==> src/rtl/ssy_requester.sv <==
// Initiator-side requester for the ssy request/grant handshake: queues jobs as a
// pending count, arbitrates for each one with timeout/backoff/retry, then holds ownership.
module ssy_requester #(
    parameter int QDEPTH    = 4,
    parameter int HOLD      = 2,
    parameter int TIMEOUT   = 16,
    parameter int MAX_RETRY = 3,
    parameter int CW        = 8,
    localparam int PW       = $clog2(QDEPTH + 1)
) (
    input  logic          clk,
    input  logic          reset_n,
    input  logic          job_valid,
    output logic          job_ready,
    input  logic          idle,
    input  logic          granted,
    output logic          request,
    output logic          owned,
    output logic          done,
    output logic          err,
    output logic [PW-1:0] pend,
    output logic [CW-1:0] grant_cnt
);
    localparam int WW = $clog2(TIMEOUT);
    localparam int RW = $clog2(MAX_RETRY + 1);
    localparam int HW = $clog2(HOLD + 1);

    typedef enum logic [1:0] {S_IDLE, S_ARB, S_OWN, S_BACKOFF} state_t;

    state_t        state_reg;
    logic [WW-1:0] wait_cnt_reg;
    logic [RW-1:0] retry_cnt_reg;
    logic [HW-1:0] hold_cnt_reg;
    logic [PW-1:0] pend_reg;
    logic [CW-1:0] grant_cnt_reg;
    logic          done_reg;
    logic          err_reg;

    logic accept;
    logic timeout_hit;
    logic last_try;
    logic retire;

    always_comb begin
        accept      = job_valid && job_ready;
        timeout_hit = (wait_cnt_reg == WW'(TIMEOUT - 1));
        last_try    = (retry_cnt_reg == RW'(MAX_RETRY - 1));
        // A job leaves the queue either when it is granted or when its last attempt times out.
        retire      = (state_reg == S_ARB) && (granted || (timeout_hit && last_try));
    end

    assign job_ready = (pend_reg < PW'(QDEPTH));
    assign request   = (state_reg == S_ARB) && idle;
    assign owned     = (state_reg == S_OWN);
    assign done      = done_reg;
    assign err       = err_reg;
    assign pend      = pend_reg;
    assign grant_cnt = grant_cnt_reg;

    always_ff @(posedge clk) begin
        if (!reset_n) begin
            state_reg     <= S_IDLE;
            wait_cnt_reg  <= '0;
            retry_cnt_reg <= '0;
            hold_cnt_reg  <= '0;
            pend_reg      <= '0;
            grant_cnt_reg <= '0;
            done_reg      <= 1'b0;
            err_reg       <= 1'b0;
        end else begin
            done_reg <= 1'b0;
            err_reg  <= 1'b0;

            if (accept && !retire) begin
                pend_reg <= pend_reg + PW'(1);
            end else if (!accept && retire) begin
                pend_reg <= pend_reg - PW'(1);
            end

            case (state_reg)
                S_IDLE: begin
                    if (pend_reg != '0) begin
                        state_reg    <= S_ARB;
                        wait_cnt_reg <= '0;
                    end
                end
                S_ARB: begin
                    if (granted) begin
                        state_reg     <= S_OWN;
                        hold_cnt_reg  <= '0;
                        grant_cnt_reg <= grant_cnt_reg + CW'(1);
                        retry_cnt_reg <= '0;
                    end else if (timeout_hit) begin
                        if (last_try) begin
                            err_reg       <= 1'b1;
                            retry_cnt_reg <= '0;
                            state_reg     <= S_IDLE;
                        end else begin
                            retry_cnt_reg <= retry_cnt_reg + RW'(1);
                            wait_cnt_reg  <= '0;
                            state_reg     <= S_BACKOFF;
                        end
                    end else begin
                        wait_cnt_reg <= wait_cnt_reg + WW'(1);
                    end
                end
                // wait_cnt doubles as the two-cycle backoff timer.
                S_BACKOFF: begin
                    if (wait_cnt_reg == WW'(1)) begin
                        state_reg    <= S_ARB;
                        wait_cnt_reg <= '0;
                    end else begin
                        wait_cnt_reg <= wait_cnt_reg + WW'(1);
                    end
                end
                S_OWN: begin
                    if (hold_cnt_reg == HW'(HOLD - 1)) begin
                        done_reg  <= 1'b1;
                        state_reg <= S_IDLE;
                    end else begin
                        hold_cnt_reg <= hold_cnt_reg + HW'(1);
                    end
                end
                default: state_reg <= S_IDLE;
            endcase
        end
    end
endmodule

==> config.mk <==
export PLATFORM = ihp-sg13g2
export DESIGN_NAME = ssy_requester
export DESIGN_NICKNAME = d
export VERILOG_FILES = /design/src/rtl/ssy_requester.sv
export SDC_FILE = /design/constraint.sdc
export NUM_CORES = 1
export LEC_CHECK = 0
export CAP_MARGIN = 20
export CELL_PAD_IN_SITES_DETAIL_PLACEMENT = 0
export CELL_PAD_IN_SITES_GLOBAL_PLACEMENT = 1
export CORE_ASPECT_RATIO = 0.9
export CORE_UTILIZATION = 53
export CTS_CLUSTER_SIZE = 5
export DETAILED_ROUTE_END_ITERATION = 8
export DONT_BUFFER_PORTS = 1
export PLACE_DENSITY = 0.9
export SYNTH_ARGS = -nofsm -noshare
export SYNTH_HDL_FRONTEND = slang
export SYNTH_SLANG_ARGS = --single-unit
==> constraint.sdc <==
create_clock -name clk -period 2.4 [get_ports clk]
set_input_delay 0.24 -clock clk [delete_from_list [all_inputs] [get_ports clk]]
set_output_delay 0.24 -clock clk [all_outputs]
set_load 0.1 [all_outputs]
==> results of run 1 <==
-- metrics by stage --
stage	std cells	worst slack, ns	instance area [um2]	hold slack (ns)	power, mW
global route	186	0.808	2700	0.116	1.26
global placement	180	0.911	2630	0.275	1.04
detailed placement	180	0.890	2630	0.294	1.05
floorplan	179	0.796	2650	0.260	0.996
finish	186	0.877	2700	0.124	1.21
CTS	186	0.882	2700	0.121	1.21
-- per-layer routing --
metal	share of wire, %	global-route usage (%)	vias up
Metal4	3.4	0	0
Metal3	44	8.83	29
Metal2	53	15.3	503
Metal5	0	0	-
Metal1	-	-	598
-- worst max-delay path: stages, from the launching register on --
cell      delay [ns]
dfrbpq_1        0.51
or2_1           0.21
nor4_2          0.06
nor4_2          0.32
nor2_1          0.10
or4_1           0.21
-- cell type report --
class                      count  area share [%]
sequential                    23            41.7
clock inverter                 1           0.201
clock buffer                   5            2.68
timing repair buffer           6            1.61
inverter                       6            1.21
tie                           23            6.17
multi-input combinational    122            46.4
-- path summary, 6_finish.rpt --
check	to	cells past startpoint
setup / recovery	wait_cnt_reg[1]	5
hold reg to reg	hold_cnt_reg[1]	2
hold / removal	err	1
setup reg to reg	wait_cnt_reg[1]	5
-- cells in the mapped netlist, drive strengths merged (2+ instances only) --
master	instances	area, um2
dfrbpq	23	1130
nor2	17	123
nand2	14	102
a21oi	10	96.2
nand2b	8	72.6
nor3	7	70.8
xnor2	7	102
and2	6	54.4
inv	6	32.7
nand3	6	54.4
and3	5	63.5
buf	5	67.1
nand4	5	54.4
nor2b	5	49.0
nor4	5	76.2
o21ai	5	45.4
xor2	4	58.1
a22oi	3	32.5
nand3b	3	38.1
or4	3	43.5
a21o	2	25.4
a221oi	2	29.0
or2	2	18.1
-- power by group through the flow --
stage	Clock [mW]	Sequential, mW	Combinational, mW
finish	0.165	0.715	0.329
global route	0.182	0.720	0.361
CTS	0.168	0.715	0.326
detailed placement	0	0.722	0.324
global placement	0	0.720	0.320
floorplan	0	0.704	0.292
-- cell families (layout without fill, tap and decap cells) --
group | after synthesis | after routing | share of synthesized area (%)
compound gates | 22 | 22 | 9.18
xor+xnor | 11 | 11 | 6.41
buf+inv | 11 | 18 | 4.01
flops | 23 | 23 | 45.3
mux | 1 | 1 | 0.729
other cells | 1 | 23 | 0.292
simple gates | 88 | 88 | 34.1
==> flow_summary.ini, run 1 <==
[critical_path]
critPathCaptureType = flop
required_ns = 2.48
path_class = flop to flop
cp-start-kind = flop
crit_start = pend[2]
crit_fanout = 8
worstPathArrival_ns = 1.61
r2r-start = pend[2]
r2r_slack_ns = 0.88

[global_route]
grt_pass1_vias = 1092
grt_pass1_wl_mm = 6.75
overflow = 0
antenna_found_initial = 0
grt_max_degree = 16
grt_usage_pct = 5.84

[cts]
cts_tree = done
htree_levels = 2
clock-root-buffer = buf_4
cts_made_buffers = 5
cts_sinks = 23
clkSlewWorstSetupHoldPaths_ns = 0.05
cts_setup_buffers = 0
cts_max_path_buffers = 2
holdBufCountCts = 0
cts_resized = 0
clock_latency_ns = 0.20

[floorplan]
dieArea_um2 = 10700
pin_count = 21
taps = 0
initial_core_util_pct = 57.6
core_area_um2 = 4330
die_h_um = 100
die_w_um = 107
rows = 16

[power_and_ir_drop]
internal-power_mw = 0.783
power.switching_mw = 0.426
clockPowerShare_pct = 13.6
power_frac_seq_pct = 59.1
comb_power_share_pct = 27.2
swShare_pct = 35.2
ir_drop_uv = 3610
p_leak_nw = 110
power_density_nw_per_um2 = 447

[timing]
report.final.slew_viol_count = 0
finalSetupTns_ns = 0
fin_skew_ns = 0.00648
setup-violations-final = 0
drv_fanout = 0
finalCriticalPeriod_ns = 1.52
rsz0062_at_grt = no
worst_slew_pin_slew_ns = 0.553
post-route-period-util_pct = 63.4
max_freq_ghz = 0.657
finalHoldViolations = 0
slew_headroom_pct = 78.0

[cells_and_area]
seqCellArea_um2 = 1130
layout-drive-gt1-share_pct = 5.91
finish.utilization_pct = 62.5
final_nets = 192
multi_input_area_um2 = 1260
largest_register_ffs = 8
final_cell_mix = dfrbpq_1 (23), tiehi (23), nor2_1 (17)
fillers = 230
syn_to_final_growth_pct = 8.60
antenna_cells = 0

[synthesis]
synth.avg_cell_area_um2 = 15.9
ys_types = 33
synth_ff_type = dfrbpq_1
postSynthCellCount = 157
yosysSeqAreaShare_pct = 45.3
ys_warn_count = 1
ys_ff_latch = 23
syn_area_um2 = 2490

[place]
portBuffers = 0
place_hpwl_mm = 3.22
gp_congestion = 0.503

[detailed_routing]
wl_metal4_um = 141
ant_nets = 0
first_pass_iters = 4
via_per_inst = 6.08
via_count = 1130
routedWlPerCell_um = 22.6
dr.first_iter.drc_count = 90
routed_wl_mm = 4.20
drc = 0
wl_metal2_mm = 2.22
wl_metal3_mm = 1.83

[hold_path]
hp-start = granted
hp-class = input port to flop

[status]
outcome = completed

[run]
drv_cap = 0
Power figures use the tool's default switching activity.
==> run 2, diff against run 1 <==
CORE_UTILIZATION = 49   (was 53)
PLACE_DENSITY = 0.84   (was 0.9)
clock period = 1.6 ns   (was 2.4 ns; I/O delays follow)
==> run 2 against run 1 <==
Cell count up 6.5%. Global-route usage fell by 0.44 points. Utilization decreased by 4.0 points.
==> flow_summary.ini, run 2 (synthesis gave the netlist of run 1 again) <==
[critical_path]
r2r-end = wait_cnt_reg[1]
worstPathArrival_ns = 1.21
r2r_slack_ns = 0.25
critPathCaptureType = output pin
crit_fanout = 5
reg2regPathDepth = 6
cp-start-kind = flop
path_class = flop to output pin
r2r-start = state_reg[0]
required_ns = 1.44

[cts]
cts_tree = done
htree_levels = 2
cts_setup_buffers = 0
cts_made_buffers = 5
clock_latency_ns = 0.19
holdBufCountCts = 0
clock-root-buffer = buf_4
cts_resized = 0
cts_sinks = 23
cts_max_path_buffers = 2
clkSlewWorstSetupHoldPaths_ns = 0.04

[cells_and_area]
fillers = 263
syn_to_final_growth_pct = 12.4
largest_register_ffs = 8
final_nets = 204
fin_cells = 198
final_cell_mix = dfrbpq_1 (23), tiehi (23), nor2_1 (17)
antenna_cells = 0
layout-drive-gt1-share_pct = 7.07

[run]
drv_cap = 0

[place]
portBuffers = 0
placedCellCount = 192
preCtsSetupSlack_ns = 0.288
place_hpwl_mm = 3.20
gp_congestion = 0.480

[floorplan]
die_h_um = 103
dieArea_um2 = 11300
core_area_um2 = 4780
rows = 17
initial_core_util_pct = 52.1
pin_count = 21
die_w_um = 110
taps = 0

[global_route]
gr-usage-metal2_pct = 13.6
grt_pass1_wl_mm = 6.80
grt_pass1_vias = 1132
top_usage_layer = Metal2
gr-usage-metal3_pct = 8.64
grt_usage_pct = 5.40
grt_max_degree = 16
grtUsagemetal4_pct = 0
antenna_found_initial = 0
overflow = 0

[power_and_ir_drop]
swShare_pct = 34.8
p_leak_nw = 132
power.total_mw = 1.83
power_density_nw_per_um2 = 654
ir_drop_uv = 5120
comb_power_share_pct = 35.4
internal-power_mw = 1.19
power_frac_seq_pct = 51.5
power.switching_mw = 0.637
clockPowerShare_pct = 13.1

[hold_path]
hold_depth = 1
hold_end = err
hp-class = input port to flop
hp-start = granted

[timing]
finalSetupTns_ns = 0
fin_skew_ns = 0.00385
finalHoldViolations = 0
setup_ws_ns = 0.235
post-route-period-util_pct = 85.3
drv_fanout = 0
slew_headroom_pct = 80.3
setup-violations-final = 0
finalCriticalPeriod_ns = 1.37
max_freq_ghz = 0.733
report.final.slew_viol_count = 0
worst_slew_pin_slew_ns = 0.493
rsz0062_at_grt = no

[detailed_routing]
ant_nets = 0
routed_wl_mm = 4.16
via_count = 1132
dr.first_iter.drc_count = 54
first_pass_iters = 4
via_per_inst = 5.72
routedWlPerCell_um = 21.0
drc = 0

[status]
outcome = completed
## run 2: changes by cell type in the layout (fill, tap and decap cells not counted)
cell | before | now
buf_2 | 0 | 2
nor2b_1 | 4 | 3
nor2b_2 | 1 | 2
buf_1 | 6 | 16
## run 2: through the flow
stage,area [um2],utilization (%),hold WS [ns]
4_1_cts,2800,58.5,0.0435
3_3_place_gp,2720,56.9,0.240
6_report,2800,58.5,0.0407
2_1_floorplan,2650,-,0.260
3_5_place_dp,2720,56.9,0.241
5_1_grt,2800,58.5,0.0355
## run 2: layer usage
metal,up-vias,routed length (um)
Metal1,623,-
Metal2,490,2180
Metal3,19,1910
Metal4,0,69
Metal5,-,0
## run 2: cell type report
class / count / area, um2 / share of cell area (%)
multi-input combinational: 122 / 1260 / 45.0
sequential: 23 / 1130 / 40.3
tie: 23 / 167 / 5.97
timing repair buffer: 18 / 134 / 4.80
clock buffer: 5 / 72.6 / 2.59
inverter: 6 / 32.7 / 1.17
clock inverter: 1 / 5.44 / 0.195
## run 2: power groups by stage
stage	logic [mW]	registers, mW	clock network, mW
floorplan	0.440	1.06	0
global placement	0.629	0.950	0
detailed placement	0.644	0.953	0
CTS	0.645	0.942	0.244
global route	0.699	0.950	0.275
finish	0.648	0.942	0.239
## run 2: worst max path at each step
| stage | start | endpoint | slack, ns |
|---|---|---|---|
| after floorplan | pend[2] | pend[1] | 0.21 |
| after global placement | state_reg[0] | wait_cnt_reg[1] | 0.33 |
| after detailed placement | state_reg[0] | wait_cnt_reg[1] | 0.29 |
| after CTS | pend[2] | job_ready | 0.22 |
| after global routing | state_reg[0] | wait_cnt_reg[1] | 0.15 |
| final | pend[2] | job_ready | 0.23 |
## run 2: worst max-delay path, stage by stage (launching register included)
cell	delay (ns)
dfrbpq_1	0.22
buf_1	0.37
inv_1	0.11
buf_1	0.31
==> run 3, diff against run 2 <==
SETUP_SLACK_MARGIN = 0.5   (was default)
TNS_END_PERCENT = 5   (was default)
==> run 3 against run 2 <==
Combinational power is 20% higher. Final area is 5.3% higher. Utilization is 3.1 points higher. Cell count is 3.0% higher. Global-route usage is 0.46 points higher. Largest cell class unchanged. First-iteration DRC count is 67% higher. Clock skew is 0.0010 ns higher. Worst hold slack hardly changed. Critical path depth is 3 higher. Routed wire length is 8.0% higher. Sequential power is 1% higher. Via count is 3.9% higher. Critical path type is now flop to flop.
==> flow_summary.ini, run 3 (synthesis gave the netlist of run 1 again) <==
[cts]
cts_made_buffers = 5
holdBufCountCts = 0
cts_tree = done
clock-root-buffer = buf_4
htree_levels = 2
clkSlewWorstSetupHoldPaths_ns = 0.04
cts_max_path_buffers = 2
cts_sinks = 23
clock_latency_ns = 0.19

[cells_and_area]
largest_register_ffs = 8
fillers = 264
final_cell_mix = tiehi (23), nor2_1 (17), buf_1 (16)
final_nets = 208
layout-drive-gt1-share_pct = 17.2
final_common_cell = tiehi
syn_to_final_growth_pct = 18.4
antenna_cells = 0

[global_route]
grt_pass1_wl_mm = 7.38
grt_usage_pct = 5.87
grt_max_degree = 16
overflow = 0
grt_pass1_vias = 1168
antenna_found_initial = 0

[power_and_ir_drop]
power_frac_seq_pct = 48.0
internal-power_mw = 1.32
clockPowerShare_pct = 12.9
swShare_pct = 33.9
power_density_nw_per_um2 = 675
power.switching_mw = 0.673
power.total_mw = 1.99
ir_drop_uv = 3790
comb_power_share_pct = 39.1
p_leak_nw = 126

[timing]
worst_slew_pin_slew_ns = 0.486
finalCriticalPeriod_ns = 1.15
post-route-period-util_pct = 71.7
setup-violations-final = 0
finalSetupTns_ns = 0
rsz0062_at_grt = yes
drv_fanout = 0
slew_headroom_pct = 80.6
fin_skew_ns = 0.00488
report.final.slew_viol_count = 0
max_freq_ghz = 0.872
finalHoldViolations = 0

[floorplan]
dieArea_um2 = 11300
core_area_um2 = 4780
die_w_um = 110
initial_core_util_pct = 52.1
die_h_um = 103
taps = 0
rows = 17
pin_count = 21

[critical_path]
cp-start-kind = flop
critPathCaptureType = flop
cp.depth = 6
reg2regPathDepth = 6
crit_fanout = 8
critPathBufInv = 1
required_ns = 1.67
slowest_stage = dfrbpq_2
path_class = flop to flop
crit_family = simple AND/OR/NAND/NOR gates
crit_chain = and4_2 > nor3_2 > nor4_2 > buf_8 > nor3_1 > or4_1
slowest_delay_ns = 0.22
worstPathArrival_ns = 1.22

[detailed_routing]
via_count = 1176
dr.first_iter.drc_count = 90
routed_wl_mm = 4.49
routedWlPerCell_um = 22.0
ant_nets = 0
drc = 0
first_pass_iters = 4
via_per_inst = 5.76

[run]
drv_cap = 0

[place]
place_hpwl_mm = 3.40
gp_congestion = 0.469
portBuffers = 0

[hold_path]
hp-class = input port to flop
hold_depth = 1

[status]
outcome = completed
## run 3: cell type report
cell class	count	area, um2	area share [%]
multi-input combinational	122	1290	43.7
sequential	23	1140	38.8
timing repair buffer	22	223	7.57
tie	23	167	5.67
clock buffer	7	87.1	2.96
inverter	6	34.5	1.17
clock inverter	1	5.44	0.185
## run 3: final timing paths
| kind | slack [ns] | start | endpoint |
|---|---|---|---|
| min reg2reg | 0.29 | hold_cnt_reg[1] | hold_cnt_reg[1] |
| max | 0.45 | wait_cnt_reg[2] | wait_cnt_reg[1] |
| max reg2reg | 0.45 | wait_cnt_reg[2] | wait_cnt_reg[1] |
| min | 0.04 | granted | err |
## run 3: metal layers
layer   wire length, um  global-route usage, %  vias to the layer above
Metal5                0                      0                        -
Metal4              185                      0                        0
Metal3             1850                   8.45                       38
Metal2             2450                   16.0                      505
Metal1                -                      -                      633
## run 3: timing repair
item                                    in CTS  in global routing
pin swaps                                    1                  2
endpoints found under the setup margin      11                 15
setup buffers                                1                  2
gates resized for setup                      6                 14
## run 3: power by group through the flow
| stage | Clock, mW | Sequential, mW | Combinational (mW) |
|---|---|---|---|
| CTS | 0.268 | 0.943 | 0.731 |
| detailed placement | 0 | 0.952 | 0.660 |
| global route | 0.288 | 0.961 | 0.834 |
| finish | 0.258 | 0.954 | 0.777 |
| global placement | 0 | 0.949 | 0.643 |
| floorplan | 0 | 1.06 | 0.440 |
## run 3: metrics by stage
stage | util (%) | hold slack, ns | instance area [um2] | setup WS [ns] | cells
4_1_cts | 60.0 | 0.0334 | 2870 | 0.424 | 202
6_report | 61.6 | 0.0409 | 2950 | 0.453 | 204
2_1_floorplan | - | 0.260 | 2660 | 0.362 | 179
3_5_place_dp | 57.3 | 0.243 | 2740 | 0.283 | 193
5_1_grt | 61.6 | 0.0279 | 2950 | 0.400 | 204
3_3_place_gp | 57.3 | 0.240 | 2740 | 0.373 | 193
